## config.mk

```make
export PLATFORM = asap7
export DESIGN_NAME = ps2_rx_flat
export DESIGN_NICKNAME = d
export VERILOG_FILES = /design/src/rtl/ps2_pkg.sv /design/src/rtl/ps2_rx_if.sv /design/src/rtl/ps2_line_filter.sv /design/src/rtl/ps2_rx.sv /design/src/flat_wrapper.sv
export SDC_FILE = /design/constraint.sdc
export NUM_CORES = 1
export LEC_CHECK = 0
export ABC_CLOCK_PERIOD_IN_PS = 540
export BUFFER_PORTS_ARGS = -buffer_cell BUFx2_ASAP7_75t_R
export CAP_MARGIN = 40
export CORE_MARGIN = 1
export CORE_UTILIZATION = 50
export CORNER = BC
export CTS_CLUSTER_SIZE = 30
export DETAILED_ROUTE_END_ITERATION = 8
export GPL_TIMING_DRIVEN = 0
export PLACE_DENSITY = 0.69
export SETUP_SLACK_MARGIN = 40.0
export SYNTH_ARGS = -nofsm -noshare
export SYNTH_HDL_FRONTEND = slang
export SYNTH_HIERARCHICAL = 1
export SYNTH_MINIMUM_KEEP_SIZE = 0
export SYNTH_SLANG_ARGS = --single-unit
```

## constraint.sdc

```tcl
# times in ps, capacitances in fF
create_clock -name clk -period 540 [get_ports clk]
set_clock_uncertainty 5 [all_clocks]
set_input_delay 162 -clock clk [delete_from_list [all_inputs] [get_ports clk]]
set_output_delay 162 -clock clk [all_outputs]
set_load 3 [all_outputs]
```

## src/rtl/ps2_pkg.sv

```systemverilog
// Shared PS/2 receive definitions: FSM encoding, frame geometry and scancode constants
// used by the receiver and the downstream per-key button machines.
package ps2_pkg;

  localparam int unsigned PS2_FRAME_BITS = 11;
  localparam int unsigned PS2_DATA_BITS  = 8;

  localparam logic [7:0] PS2_BREAK = 8'hF0;
  localparam logic [7:0] PS2_EXT   = 8'hE0;

  localparam logic [1:0] ST_IDLE   = 2'd0;
  localparam logic [1:0] ST_DATA   = 2'd1;
  localparam logic [1:0] ST_PARITY = 2'd2;
  localparam logic [1:0] ST_STOP   = 2'd3;

  typedef struct packed {
    logic       parity;
    logic [7:0] data;
  } ps2_payload_t;

  // Odd parity holds when data bits plus parity bit contain an odd number of ones.
  function automatic logic odd_parity_ok(input ps2_payload_t p);
    return ^{p.data, p.parity};
  endfunction

endpackage

```

## src/rtl/ps2_rx_if.sv

```systemverilog
// Decoded-scancode bus from the PS/2 receiver to its consumers.
interface ps2_rx_if;
  import ps2_pkg::*;

  logic [7:0] ps2_out;
  logic       ps2_pulse;
  logic       parity_err;
  logic       frame_err;
  logic       busy;

  modport master (output ps2_out, ps2_pulse, parity_err, frame_err, busy);
  modport slave  (input  ps2_out, ps2_pulse, parity_err, frame_err, busy);

endinterface

```

## src/rtl/ps2_line_filter.sv

```systemverilog
// 2-FF synchronizer followed by a stability filter for one raw PS/2 pin.
// The output only follows the pin after FILTER_LEN consecutive differing cycles.
module ps2_line_filter #(
  parameter int unsigned FILTER_LEN = 8
) (
  input  logic clk,
  input  logic rst_n,
  input  logic din,
  output logic dout
);

  localparam int unsigned CNT_W = $clog2(FILTER_LEN + 1);

  logic             sync1;
  logic             sync2;
  logic [CNT_W-1:0] cnt;

  always_ff @(posedge clk or negedge rst_n) begin
    if (!rst_n) begin
      sync1 <= 1'b1;
      sync2 <= 1'b1;
    end else begin
      sync1 <= din;
      sync2 <= sync1;
    end
  end

  // Any agreement with the filtered value restarts the run.
  always_ff @(posedge clk or negedge rst_n) begin
    if (!rst_n) begin
      cnt  <= '0;
      dout <= 1'b1;
    end else if (sync2 == dout) begin
      cnt <= '0;
    end else if (cnt == CNT_W'(FILTER_LEN - 1)) begin
      cnt  <= '0;
      dout <= sync2;
    end else begin
      cnt <= CNT_W'(cnt + 1'b1);
    end
  end

endmodule

```

## src/rtl/ps2_rx.sv

```systemverilog
// PS/2 device-to-host receiver: filters the raw pins, frames 11-bit words on ps2_clk
// falling edges and reports each byte as a good scancode, parity error or frame error.
module ps2_rx
  import ps2_pkg::*;
#(
  parameter int unsigned FILTER_LEN     = 8,
  parameter int unsigned TIMEOUT_CYCLES = 50000,
  parameter int unsigned TO_W           = 16
) (
  input  logic        clk,
  input  logic        rst_n,
  input  logic        ps2_clk,
  input  logic        ps2_data,
  ps2_rx_if.master    rx
);

  localparam int unsigned BIT_W = $clog2(PS2_DATA_BITS);

  logic clk_f;
  logic data_f;
  logic clk_f_d;
  logic fall_r;
  logic data_s;

  logic [1:0]       state,     state_nxt;
  ps2_payload_t     frame_q,   frame_nxt;
  logic [BIT_W-1:0] bit_cnt,   bit_nxt;
  logic [TO_W-1:0]  to_cnt,    to_nxt;
  logic [7:0]       out_q,     out_nxt;
  logic             pulse_q,   pulse_nxt;
  logic             perr_q,    perr_nxt;
  logic             ferr_q,    ferr_nxt;
  logic             busy_q,    busy_nxt;

  ps2_line_filter #(.FILTER_LEN(FILTER_LEN)) u_clk_filter (
    .clk   (clk),
    .rst_n (rst_n),
    .din   (ps2_clk),
    .dout  (clk_f)
  );

  ps2_line_filter #(.FILTER_LEN(FILTER_LEN)) u_data_filter (
    .clk   (clk),
    .rst_n (rst_n),
    .din   (ps2_data),
    .dout  (data_f)
  );

  // Registered falling edge with the data sample taken in the same cycle.
  always_ff @(posedge clk or negedge rst_n) begin
    if (!rst_n) begin
      clk_f_d <= 1'b1;
      fall_r  <= 1'b0;
      data_s  <= 1'b1;
    end else begin
      clk_f_d <= clk_f;
      fall_r  <= clk_f_d & ~clk_f;
      data_s  <= data_f;
    end
  end

  always_ff @(posedge clk or negedge rst_n) begin
    if (!rst_n) begin
      state   <= ST_IDLE;
      frame_q <= '0;
      bit_cnt <= '0;
      to_cnt  <= '0;
      out_q   <= '0;
      pulse_q <= 1'b0;
      perr_q  <= 1'b0;
      ferr_q  <= 1'b0;
      busy_q  <= 1'b0;
    end else begin
      state   <= state_nxt;
      frame_q <= frame_nxt;
      bit_cnt <= bit_nxt;
      to_cnt  <= to_nxt;
      out_q   <= out_nxt;
      pulse_q <= pulse_nxt;
      perr_q  <= perr_nxt;
      ferr_q  <= ferr_nxt;
      busy_q  <= busy_nxt;
    end
  end

  // Frame sequencing; a falling edge always takes priority over the timeout.
  always_comb begin
    state_nxt = state;
    frame_nxt = frame_q;
    bit_nxt   = bit_cnt;
    out_nxt   = out_q;
    pulse_nxt = 1'b0;
    perr_nxt  = 1'b0;
    ferr_nxt  = 1'b0;
    to_nxt    = (state == ST_IDLE) ? '0 : TO_W'(to_cnt + 1'b1);

    if (fall_r) begin
      to_nxt = '0;
      case (state)
        ST_IDLE: begin
          if (!data_s) begin
            state_nxt = ST_DATA;
            bit_nxt   = '0;
          end
        end
        ST_DATA: begin
          frame_nxt.data[bit_cnt] = data_s;
          if (bit_cnt == BIT_W'(PS2_DATA_BITS - 1)) begin
            state_nxt = ST_PARITY;
          end else begin
            bit_nxt = BIT_W'(bit_cnt + 1'b1);
          end
        end
        ST_PARITY: begin
          frame_nxt.parity = data_s;
          state_nxt        = ST_STOP;
        end
        default: begin
          state_nxt = ST_IDLE;
          if (!data_s) begin
            ferr_nxt = 1'b1;
          end else if (!odd_parity_ok(frame_q)) begin
            perr_nxt = 1'b1;
          end else begin
            out_nxt   = frame_q.data;
            pulse_nxt = 1'b1;
          end
        end
      endcase
    end else if (state != ST_IDLE && to_cnt == TO_W'(TIMEOUT_CYCLES - 1)) begin
      state_nxt = ST_IDLE;
      frame_nxt = '0;
      bit_nxt   = '0;
      to_nxt    = '0;
      ferr_nxt  = 1'b1;
    end

    busy_nxt = (state_nxt != ST_IDLE);
  end

  assign rx.ps2_out    = out_q;
  assign rx.ps2_pulse  = pulse_q;
  assign rx.parity_err = perr_q;
  assign rx.frame_err  = ferr_q;
  assign rx.busy       = busy_q;

endmodule

```

## src/flat_wrapper.sv

```systemverilog
// flat-port wrapper written by rule: the top's interface ports become plain ports
module ps2_rx_flat import ps2_pkg::*;
#(
  parameter int unsigned FILTER_LEN     = 8,
  parameter int unsigned TIMEOUT_CYCLES = 50000,
  parameter int unsigned TO_W           = 16
)
  (clk, rst_n, ps2_clk, ps2_data, rx_ps2_out, rx_ps2_pulse, rx_parity_err, rx_frame_err, rx_busy);
  ps2_rx_if rx_i ();
  input  logic clk;
  input  logic rst_n;
  input  logic ps2_clk;
  input  logic ps2_data;
  output wire logic [$bits(rx_i.ps2_out)-1:0] rx_ps2_out;
  output wire logic [$bits(rx_i.ps2_pulse)-1:0] rx_ps2_pulse;
  output wire logic [$bits(rx_i.parity_err)-1:0] rx_parity_err;
  output wire logic [$bits(rx_i.frame_err)-1:0] rx_frame_err;
  output wire logic [$bits(rx_i.busy)-1:0] rx_busy;
  assign rx_ps2_out = rx_i.ps2_out;
  assign rx_ps2_pulse = rx_i.ps2_pulse;
  assign rx_parity_err = rx_i.parity_err;
  assign rx_frame_err = rx_i.frame_err;
  assign rx_busy = rx_i.busy;
  ps2_rx #(.FILTER_LEN(FILTER_LEN), .TIMEOUT_CYCLES(TIMEOUT_CYCLES), .TO_W(TO_W)) u_core (.clk(clk), .rst_n(rst_n), .ps2_clk(ps2_clk), .ps2_data(ps2_data), .rx(rx_i));
endmodule
```

==> results of run 1 <==
[placed cells by master (no fill, tap or decap)]
| cell | count |
|---|---|
| NOR3x1 | 1 |
| OR3x2 | 3 |
| AO32x1 | 1 |
| OR2x2 | 4 |
| DFFASRHQNx1 | 59 |
| OAI21x1 | 11 |
| AO21x1 | 11 |
| OR4x1 | 7 |
| BUFx12 | 1 |
| BUFx8 | 3 |
| INVx3 | 1 |
| AND2x2 | 10 |
| INVx1 | 36 |
| AND4x2 | 1 |
| NAND2x1 | 20 |
| NAND2x2 | 2 |
| XOR2x2 | 7 |
| OA211x2 | 1 |
| OR3x1 | 10 |
| BUFx2 | 34 |
| OA22x2 | 1 |
| AOI21x1 | 10 |
| OAI22x1 | 4 |
| OR3x4 | 2 |
| XNOR2x2 | 8 |
| OA21x2 | 8 |
| AND3x1 | 28 |
| NOR2x1 | 8 |
| TIEHIx1 | 59 |
| OR5x1 | 1 |
| OR2x4 | 1 |
| OR4x2 | 4 |
| AND2x4 | 1 |
| BUFx16f | 1 |
[area by class of cell]
cell class | instances | area [sq um] | share of cell area (%)
inverters | 36 | 1.57 | 3.19
clock buffers | 13 | 1.41 | 2.86
repair buffers | 16 | 1.41 | 2.86
plain buffers | 10 | 0.729 | 1.48
well taps | 66 | 1.92 | 3.90
clock inverters | 1 | 0.0729 | 0.148
flip-flops and latches | 59 | 22.4 | 45.3
tie cells | 59 | 2.58 | 5.23
multi-input cells | 165 | 17.3 | 35.0
[through the flow]
| stage | hold WS (ps) | area (sq um) | power (mW) | instances |
|---|---|---|---|---|
| finish | 26.4 | 49.4 | 0.404 | 425 |
| global placement | 26.3 | 47.6 | 0.290 | 410 |
| global route | 27.8 | 49.4 | 0.421 | 425 |
| CTS | 26.7 | 49.4 | 0.407 | 425 |
| floorplan | 25.8 | 44.5 | 0.274 | 329 |
| detailed placement | 26.4 | 47.9 | 0.292 | 411 |
[report_power, final]
part           total, mW  internal (mW)  switching [mW]
registers          0.152          0.135          0.0172
clock network      0.116         0.0602          0.0555
logic              0.136         0.0602          0.0762
total              0.404          0.255           0.149
[flip-flops by register name, summed over array words and instances, names as in the netlist, 2 cells and up]
register	cells
u_core/rx.ps2_out	8
u_core/u_clk_filter/cnt	4
u_core/bit_cnt	3
u_core/state	2
u_core/frame_q	9
u_core/u_data_filter/cnt	4
u_core/to_cnt	16
[worst max-delay path, cell delays in order (launching register included)]
cell and delay [ps]:
DFFASRHQNx1 48, INVx1 9, BUFx2 17
[layer usage]
layer  global-route usage (%)  part of all wire [%]
M4                       1.85                   5.0
M5                       2.73                   2.7
M2                       14.4                    41
M6                          0                     0
M7                          0                     0
M3                       12.6                    51
[worst min path at each step]
stage,from,end,slack (ps),depth (start not counted)
floorplan,u_core/u_clk_filter/sync1,u_core/u_clk_filter/sync2,26,1
detailed placement,u_core/u_clk_filter/sync1,u_core/u_clk_filter/sync2,26,1
global route,u_core/u_clk_filter/sync1,u_core/u_clk_filter/sync2,28,1
finish,u_core/clk_f_d,u_core/fall_r,26,1
CTS,u_core/clk_f_d,u_core/fall_r,27,1
global placement,u_core/u_data_filter/sync1,u_core/u_data_filter/sync2,26,1
[cells by family after synthesis]
kind of cell / after synthesis / synth area share (%)
simple gates: 103 / 23.0
flops: 59 / 53.1
compound gates: 47 / 12.3
buf+inv: 46 / 5.47
xor+xnor: 15 / 5.72
other cells: 3 / 0.312
==> qor.csv, run 1 <==
stage,metric,value,unit
cts,clock-root-buffer,BUFx2,
sta,maxSlewHeadroom,69.5,%
logic_synthesis,async_reset_ff_share,100,%
floorplanning,core_area,81.3,sq um
routing,wire_per_inst,1.38,microns
logic_synthesis,synthDistinctLibCells,30,
logic_synthesis,avgSynthCellArea,0.154,sq um
layout,nNetsFinal,360,
floorplanning,die_y,11.2,microns
routing,dr.pass1.iters,3,
sta,layout_setup_ws,255,ps
setup_path,arrival,118,ps
cts,postCtsSetupRepairBufs,0,
cts,cts_buffers,9,
logic_synthesis,synthTopCellsByArea,"DFFASRHQNx1 (53%), AND3x1 (5.8%), NAND2x1 (4.2%)",
routing,viasPerCell,5.84,
power_and_ir_drop,ir_drop,1980,uV
placed_design,dp.final_hpwl,436,microns
floorplanning,start_util,51.8,%
placed_design,preCtsSetupSlack,289,ps
logic_synthesis,yosysTopAreaCell,DFFASRHQNx1,
cts,htreeDepth,3,
logic_synthesis,synth_cells,273,
layout,antenna_cells,0,
status,status,completed,
routing,drt_iter0_drc,44,
logic_synthesis,synth_area,42.1,sq um
sta,fmax,3510,MHz
routing,vias,2481,
logic_synthesis,synth.most_common_cell,DFFASRHQNx1,
floorplanning,io-pin-count,16,
routing,wl_m3,298,microns
setup_path,path_max_fanout,2,
routing,wl_m4,29,microns
cts,holdBufCountCts,0,
logic_synthesis,seq_area_frac_synth,53.1,%
min_path,hold_class,flip-flop to flip-flop,
routing,drc,0,
layout,area_growth,17.3,%
routing,postRouteAntennaNets,0,
global_routing,track_usage,6.40,%
layout,layout-drive-gt1-share,25.9,%
cts,cts.path.max_buffers,2,
global_routing,grt_max_degree,34,
job,max_cap_viol_count,0,
layout,fin_util,60.7,%
layout,fillers,471,
setup_path,worstPathRequired,373,ps
setup_path,crit_start,u_core/rx.ps2_out[0],
global_routing,grt_pass1_vias,2349,
sta,hold_viol,0,
power_and_ir_drop,leakage,22.6,nW
logic_synthesis,yosysTopAreaCellShare,53.1,%
cts,clk_latency,44,ps
sta,finalSetupTns,0,ps
setup_path,rr_endpoint,u_core/to_cnt[15],
routing,routed_wl,585,microns
logic_synthesis,synth-seq-cells,59,
global_routing,grt_overflow,0,
placed_design,port_buffers,15,
sta,min_period,285,ps
sta,min_period_over_period,52.8,%
sta,slew_violations,0,
logic_synthesis,synth_warnings,35,
setup_path,endpoint_kind,output pin,
cts,cts_tree,built,
global_routing,grt_pass1_wl,1040,microns
sta,setup_viol,0,
setup_path,cp-start-kind,flip-flop,
setup_path,r2r_slack,288,ps
floorplanning,rows,33,
setup_path,r2r_cells,6,
cts,clk_pin_slew,21,ps
cts,cts-resized-gates,0,
power_and_ir_drop,power_density,8190,nW/um^2
setup_path,critPathKind,flip-flop to output pin,
setup_path,worstSetupEndpoint,rx_ps2_out[0],
sta,worst_slew_pin_slew,97.5,ps
setup_path,r2r-start,u_core/to_cnt[0],
placed_design,gp_congestion,0.557,
cts,cts_sinks,59,
routing,m2Wirelength,240,microns
logic_synthesis,synth_ff_type,DFFASRHQNx1,
logic_synthesis,synthTopCellsByCount,"DFFASRHQNx1 (59), INVx1 (36), AND3x1 (28)",
floorplanning,fp.dieW,11.2,microns
sta,rsz0062_at_grt,false,
floorplanning,dieArea,125,sq um
Power figures use the tool's default switching activity.
==> run 2, diff against run 1 <==
Settings changed: ABC_CLOCK_PERIOD_IN_PS 540 to 285.
Clock period 540 ps to 285 ps, I/O delays scaled along.
==> qor.csv, run 2 (synthesized netlist as in run 1, its figures left out) <==
stage,metric,value,unit,change
status,status,completed,,unchanged
layout,area_growth,17.9,%,was 17.3%
cts,cts_buffers,9,,unchanged
setup_path,critPathKind,flip-flop to flip-flop,,was flip-flop to output pin
setup_path,cp-start-kind,flip-flop,,unchanged
sta,setup_viol,0,,unchanged
placed_design,dp.final_hpwl,436,microns,unchanged
cts,clk_pin_slew,21,ps,about the same
routing,drc,0,,unchanged
setup_path,arrival,267,ps,was 118 ps
setup_path,path_buf_inv,0,,was 2
layout,design_area,49.6,sq um,was 49.4 sq um
cts,cts-resized-gates,0,,unchanged
job,max_cap_viol_count,0,,unchanged
sta,layout_setup_ws,44.7,ps,was 255 ps
layout,final_cell_mix,"DFFASRHQNx1 (59), TIEHIx1 (59), INVx1 (36), BUFx2 (34), AND3x1 (28)",,unchanged
setup_path,cpPeakStageDelay,55,ps,was 48 ps
sta,fmax,4160,MHz,
setup_path,crit_chain,"OR5x1, OR4x2, OR3x2, OR3x1, XOR2x2, AND2x4",,"was INVx1, BUFx2"
floorplanning,fp.dieW,11.2,microns,unchanged
layout,stdcell_count,428,,was 425
routing,postRouteAntennaNets,0,,unchanged
layout,layout-drive-gt1-share,26.5,%,was 25.9%
routing,dr.pass1.iters,4,,was 3
routing,vias,2503,,"was 2,481"
power_and_ir_drop,ir_drop,3770,uV,was 1980 uV
cts,cts.path.max_buffers,2,,unchanged
placed_design,gp_congestion,0.557,,unchanged
setup_path,endpoint_kind,flip-flop,,was output pin
cts,clk_latency,44,ps,about the same
setup_path,cp_top_family,simple AND/OR/NAND/NOR gates,,was flip-flops
cts,htreeDepth,3,,unchanged
layout,largest_reg_flops,16,,unchanged
cts,clock-root-buffer,BUFx2,,unchanged
layout,fillers,472,,was 471
floorplanning,rows,33,,unchanged
floorplanning,dieArea,125,sq um,unchanged
placed_design,place_inst,411,,unchanged
power_and_ir_drop,leakage,23.0,nW,was 22.6 nW
power_and_ir_drop,power_density,15600,nW/um^2,was 8190 nW/um^2
layout,antenna_cells,0,,unchanged
global_routing,track_usage,6.44,%,was 6.40%
sta,min_period,240,ps,
routing,wire_per_inst,1.38,microns,about the same
sta,maxSlewHeadroom,69.5,%,about the same
sta,hold_viol,0,,unchanged
global_routing,grt_pass1_vias,2371,,"was 2,349"
floorplanning,start_util,51.8,%,unchanged
cts,holdBufCountCts,0,,unchanged
sta,min_period_over_period,84.3,%,
placed_design,postPlaceCellArea,47.9,sq um,unchanged
power_and_ir_drop,p_total,0.775,mW,was 0.404 mW
layout,nNetsFinal,363,,was 360
floorplanning,die_y,11.2,microns,unchanged
sta,holdWs,26.4,ps,about the same
cts,cts_tree,built,,unchanged
floorplanning,core_area,81.3,sq um,unchanged
routing,routed_wl,591,microns,was 585 microns
placed_design,port_buffers,15,,unchanged
layout,fin_util,61.0,%,was 60.7%
sta,worst_slew_pin_slew,97.5,ps,about the same
sta,finalSetupTns,0,ps,unchanged
setup_path,worstPathRequired,311,ps,was 373 ps
floorplanning,io-pin-count,16,,unchanged
cts,postCtsSetupRepairBufs,3,,was 0
min_path,hold_class,flip-flop to flip-flop,,unchanged
global_routing,grt_pass1_wl,1040,microns,about the same
layout,regMostFlops,u_core/to_cnt,,unchanged
sta,slew_violations,0,,unchanged
setup_path,path_max_fanout,5,,was 2
routing,drt_iter0_drc,40,,was 44
routing,viasPerCell,5.85,,was 5.84
global_routing,grt_max_degree,34,,unchanged
global_routing,grt_overflow,0,,unchanged
placed_design,preCtsSetupSlack,35.0,ps,was 289 ps
cts,cts_sinks,59,,unchanged
sta,rsz0062_at_grt,false,,unchanged
setup_path,slowest_stage,DFFASRHQNx1,,unchanged
-- run 2: path summary, 6_finish.rpt --
kind / from / slack, ps / end / depth (start not counted)
setup / recovery: u_core/to_cnt[7] / 45 / u_core/to_cnt[15] / 6
max in group asynchronous: rst_n / 155 / u_core/u_data_filter/sync1 / 2
setup reg to reg: u_core/to_cnt[7] / 45 / u_core/to_cnt[15] / 6
min in group asynchronous: rst_n / 48 / u_core/frame_q[3] / 1
hold reg to reg: u_core/clk_f_d / 26 / u_core/fall_r / 1
hold / removal: u_core/clk_f_d / 26 / u_core/fall_r / 1
-- run 2: metal layers --
metal / track usage, % / wire (microns) / vias to the layer above
M1: - / - / 1010
M2: 14.4 / 244 / 1403
M3: 12.7 / 302 / 71
M4: 1.85 / 27 / 19
M5: 2.73 / 16 / 0
M6: 0 / 0 / 0
M7: 0 / 0 / -
-- run 2: worst reg2reg max path, stage by stage, from the launching register on --
cell	delay (ps)
DFFASRHQNx1	55
OR5x1	36
OR4x2	37
OR3x2	30
OR3x1	26
XOR2x2	27
AND2x4	13
-- run 2: power by group --
group | internal, mW | switching, mW | leakage, nW
clock | 0.114 | 0.105 | 1.13
combinational | 0.121 | 0.151 | 15.7
sequential | 0.256 | 0.0278 | 6.08
total | 0.491 | 0.284 | 23.0
-- run 2: final cells by class --
| type | instances | area (sq um) | share of cell area (%) |
|---|---|---|---|
| plain buffers | 10 | 0.729 | 1.47 |
| well taps | 66 | 1.92 | 3.88 |
| multi-input cells | 165 | 17.3 | 34.8 |
| inverters | 36 | 1.57 | 3.17 |
| clock inverters | 1 | 0.0729 | 0.147 |
| flip-flops and latches | 59 | 22.4 | 45.1 |
| repair buffers | 19 | 1.68 | 3.38 |
| tie cells | 59 | 2.58 | 5.20 |
| clock buffers | 13 | 1.41 | 2.85 |
==> run 3, diff against run 2 <==
Settings changed: ABC_AREA from default to 1, ABC_CLOCK_PERIOD_IN_PS 285 to 200, PLACE_DENSITY 0.69 to 0.71.
Clock period 285 ps to 200 ps, I/O delays scaled along.
==> qor.csv, run 3 <==
stage,metric,value,unit,change
sta,setup_viol,3,,was 0
global_routing,grt_max_degree,31,,was 34
logic_synthesis,seq_area_frac_synth,44.0,%,was 53.1%
cts,cts.path.max_buffers,2,,unchanged
setup_path,path_max_fanout,8,,was 5
layout,regArea,22.4,sq um,unchanged
floorplanning,start_util,50.7,%,was 51.8%
logic_synthesis,synthDistinctLibCells,38,,was 30
routing,dr.pass1.iters,3,,was 4
sta,fmax,4960,MHz,was 4160 MHz
routing,wire_per_inst,1.40,microns,was 1.38 microns
sta,maxSlewHeadroom,68.0,%,was 69.5%
placed_design,dp.final_hpwl,523,microns,was 436 microns
sta,min_period_over_period,101,%,was 84.3%
routing,drt_iter0_drc,26,,was 40
layout,area_growth,30.3,%,was 17.9%
logic_synthesis,synthTopCellsByCount,"DFFASRHQNx1 (59), INVx1 (57), NAND2x1 (47)",,"was DFFASRHQNx1 (59), INVx1 (36), AND3x1 (28)"
setup_path,worstPathRequired,227,ps,was 311 ps
placed_design,preCtsSetupSlack,-10.1,ps,was 35.0 ps
layout,largest_reg_flops,16,,unchanged
setup_path,cp-start-kind,flip-flop,,unchanged
floorplanning,rows,37,,was 33
logic_synthesis,synth-seq-cells,59,,unchanged
cts,clk_pin_slew,23,ps,was 21 ps
min_path,hold_depth,1,,unchanged
routing,vias,3259,,"was 2,503"
logic_synthesis,yosysTopAreaCell,DFFASRHQNx1,,unchanged
logic_synthesis,synth_warnings,35,,unchanged
setup_path,arrival,228,ps,was 267 ps
status,violations,setup timing,,
layout,final_cell_mix,"BUFx3 (63), DFFASRHQNx1 (59), TIEHIx1 (59), INVx1 (50), NAND2x1 (45)",,"was DFFASRHQNx1 (59), TIEHIx1 (59), INVx1 (36), BUFx2 (34), AND3x1 (28)"
setup_path,critPathKind,flip-flop to flip-flop,,unchanged
power_and_ir_drop,ir_drop,7830,uV,was 3770 uV
global_routing,grt_overflow,0,,unchanged
min_path,hold_class,input pin to flip-flop,,was flip-flop to flip-flop
logic_synthesis,synthTopCellsByArea,"DFFASRHQNx1 (44%), NAND2x1 (8.1%), NOR2x1 (5.0%)",,"was DFFASRHQNx1 (53%), AND3x1 (5.8%), NAND2x1 (4.2%)"
floorplanning,dieArea,146,sq um,was 125 sq um
setup_path,endpoint_kind,flip-flop,,unchanged
layout,fillers,520,,was 472
cts,cts_sinks,59,,unchanged
status,status,finished with violations,,was completed
setup_path,r2r_cells,8,,was 6
global_routing,track_usage,7.21,%,was 6.44%
logic_synthesis,async_reset_ff_share,100,%,unchanged
sta,hold_viol,0,,unchanged
sta,slew_violations,0,,unchanged
cts,htreeDepth,3,,unchanged
global_routing,grt_pass1_wl,1390,microns,was 1040 microns
routing,postRouteAntennaNets,0,,unchanged
logic_synthesis,avgSynthCellArea,0.145,sq um,was 0.154 sq um
power_and_ir_drop,leakage,38.4,nW,was 23.0 nW
logic_synthesis,synth_area,50.9,sq um,was 42.1 sq um
layout,layout-drive-gt1-share,36.7,%,was 26.5%
job,max_cap_viol_count,0,,unchanged
power_and_ir_drop,power_density,24100,nW/um^2,"was 15,600 nW/um^2"
sta,worst_slew_pin_slew,102,ps,was 97.5 ps
layout,antenna_cells,0,,unchanged
cts,clock-root-buffer,BUFx2,,unchanged
layout,multi_input_comb_area,25.7,sq um,was 17.3 sq um
logic_synthesis,yosysTopAreaCellShare,44.0,%,was 53.1%
sta,rsz0062_at_grt,true,,was false
routing,drc,0,,unchanged
floorplanning,io-pin-count,16,,unchanged
routing,viasPerCell,5.69,,was 5.85
layout,nNetsFinal,498,,was 363
placed_design,gp_congestion,0.503,,was 0.557
sta,min_period,202,ps,was 240 ps
logic_synthesis,synth_ff_type,DFFASRHQNx1,,unchanged
floorplanning,fp.dieW,12.1,microns,was 11.2 microns
global_routing,grt_pass1_vias,3103,,"was 2,371"
cts,holdBufCountCts,0,,unchanged
cts,clk_latency,45,ps,was 44 ps
sta,layout_setup_ws,-1.60,ps,was 44.7 ps
cts,cts_tree,built,,unchanged
floorplanning,die_y,12.1,microns,was 11.2 microns
logic_synthesis,synth.most_common_cell,DFFASRHQNx1,,unchanged
placed_design,port_buffers,15,,unchanged
floorplanning,core_area,100,sq um,was 81.3 sq um
layout,fin_util,66.0,%,was 61.0%
routing,routed_wl,800,microns,was 591 microns
logic_synthesis,synth_cells,350,,was 273
layout,final_common_cell,BUFx3,,
cts,cts_buffers,9,,unchanged
layout,regMostFlops,u_core/to_cnt,,unchanged
[run 3: critical path: stages (launching register included)]
cell and delay [ps]:
DFFASRHQNx1 58, XOR2x1 28, XOR2x1 22, NOR2x1 14, NOR3x1 12, OAI21x1 13, BUFx6f 17, NAND2x1 8
NAND2x1 8
[run 3: path summary, 6_finish.rpt]
| check | startpoint | endpoint | slack [ps] |
|---|---|---|---|
| max in group asynchronous | rst_n | u_core/u_data_filter/sync1 | 82 |
| min | ps2_clk | u_core/u_clk_filter/sync1 | 6 |
| max | u_core/frame_q[3] | u_core/rx.ps2_out[2] | -2 |
| max reg2reg | u_core/frame_q[3] | u_core/rx.ps2_out[2] | -2 |
| min in group asynchronous | rst_n | u_core/to_cnt[13] | 24 |
| min reg2reg | u_core/u_data_filter/sync1 | u_core/u_data_filter/sync2 | 27 |
[run 3: kinds of logic after synthesis]
group                     count (synthesis)  share of synthesized area [%]
AOI/OAI and AO/OA                        48                           10.8
buffers and inverters                    73                           7.83
DFF                                      59                           44.0
other                                     3                          0.258
xor gates and xnor gates                 12                           3.87
and+or+nand+nor                         155                           33.3
[run 3: per-stage QoR]
stage	setup TNS, ps	std cells	power, mW	hold WS (ps)	area [sq um]
2_1_floorplan	0	406	1.05	25.8	53.5
3_3_place_gp	-113	495	1.11	26.4	56.8
3_5_place_dp	-133	496	1.12	26.6	57.1
4_1_cts	0	560	1.58	4.82	64.8
5_1_grt	-51.4	573	1.66	2.03	66.3
6_report	-3.03	573	1.60	6.14	66.3
[run 3: repair_timing]
| item | in CTS | in global routing |
|---|---|---|
| setup buffers | 46 | 13 |
| gates cloned | 2 | 0 |
| hold endpoints to repair | 0 | 0 |
| pin swaps | 21 | 12 |
| setup endpoints to repair | 54 | 54 |
| resized for setup | 39 | 3 |
[run 3: metal layers]
metal | vias to the layer above | wire length [microns] | global-route usage, %
M1 | 1314 | - | -
M7 | - | 0 | 0
M6 | 0 | 0 | 0
M3 | 97 | 433 | 15.5
M5 | 0 | 23 | 2.60
M4 | 23 | 36 | 1.78
M2 | 1825 | 306 | 15.3
[run 3: final cells by class]
| cell class | count | share of cell area, % |
|---|---|---|
| Multi-Input combinational cell | 216 | 38.9 |
| Sequential cell | 59 | 33.8 |
| Timing Repair Buffer | 76 | 11.2 |
| Inverter | 63 | 4.60 |
| Tie cell | 59 | 3.90 |
| Tap cell | 74 | 3.26 |
| Clock buffer | 14 | 2.51 |
| Buffer | 10 | 1.69 |
| Clock inverter | 2 | 0.220 |
[run 3: power by group]
| part | internal (mW) | total [mW] | switching [mW] |
|---|---|---|---|
| Clock | 0.205 | 0.370 | 0.165 |
| Combinational | 0.319 | 0.754 | 0.436 |
| Sequential | 0.406 | 0.474 | 0.0680 |
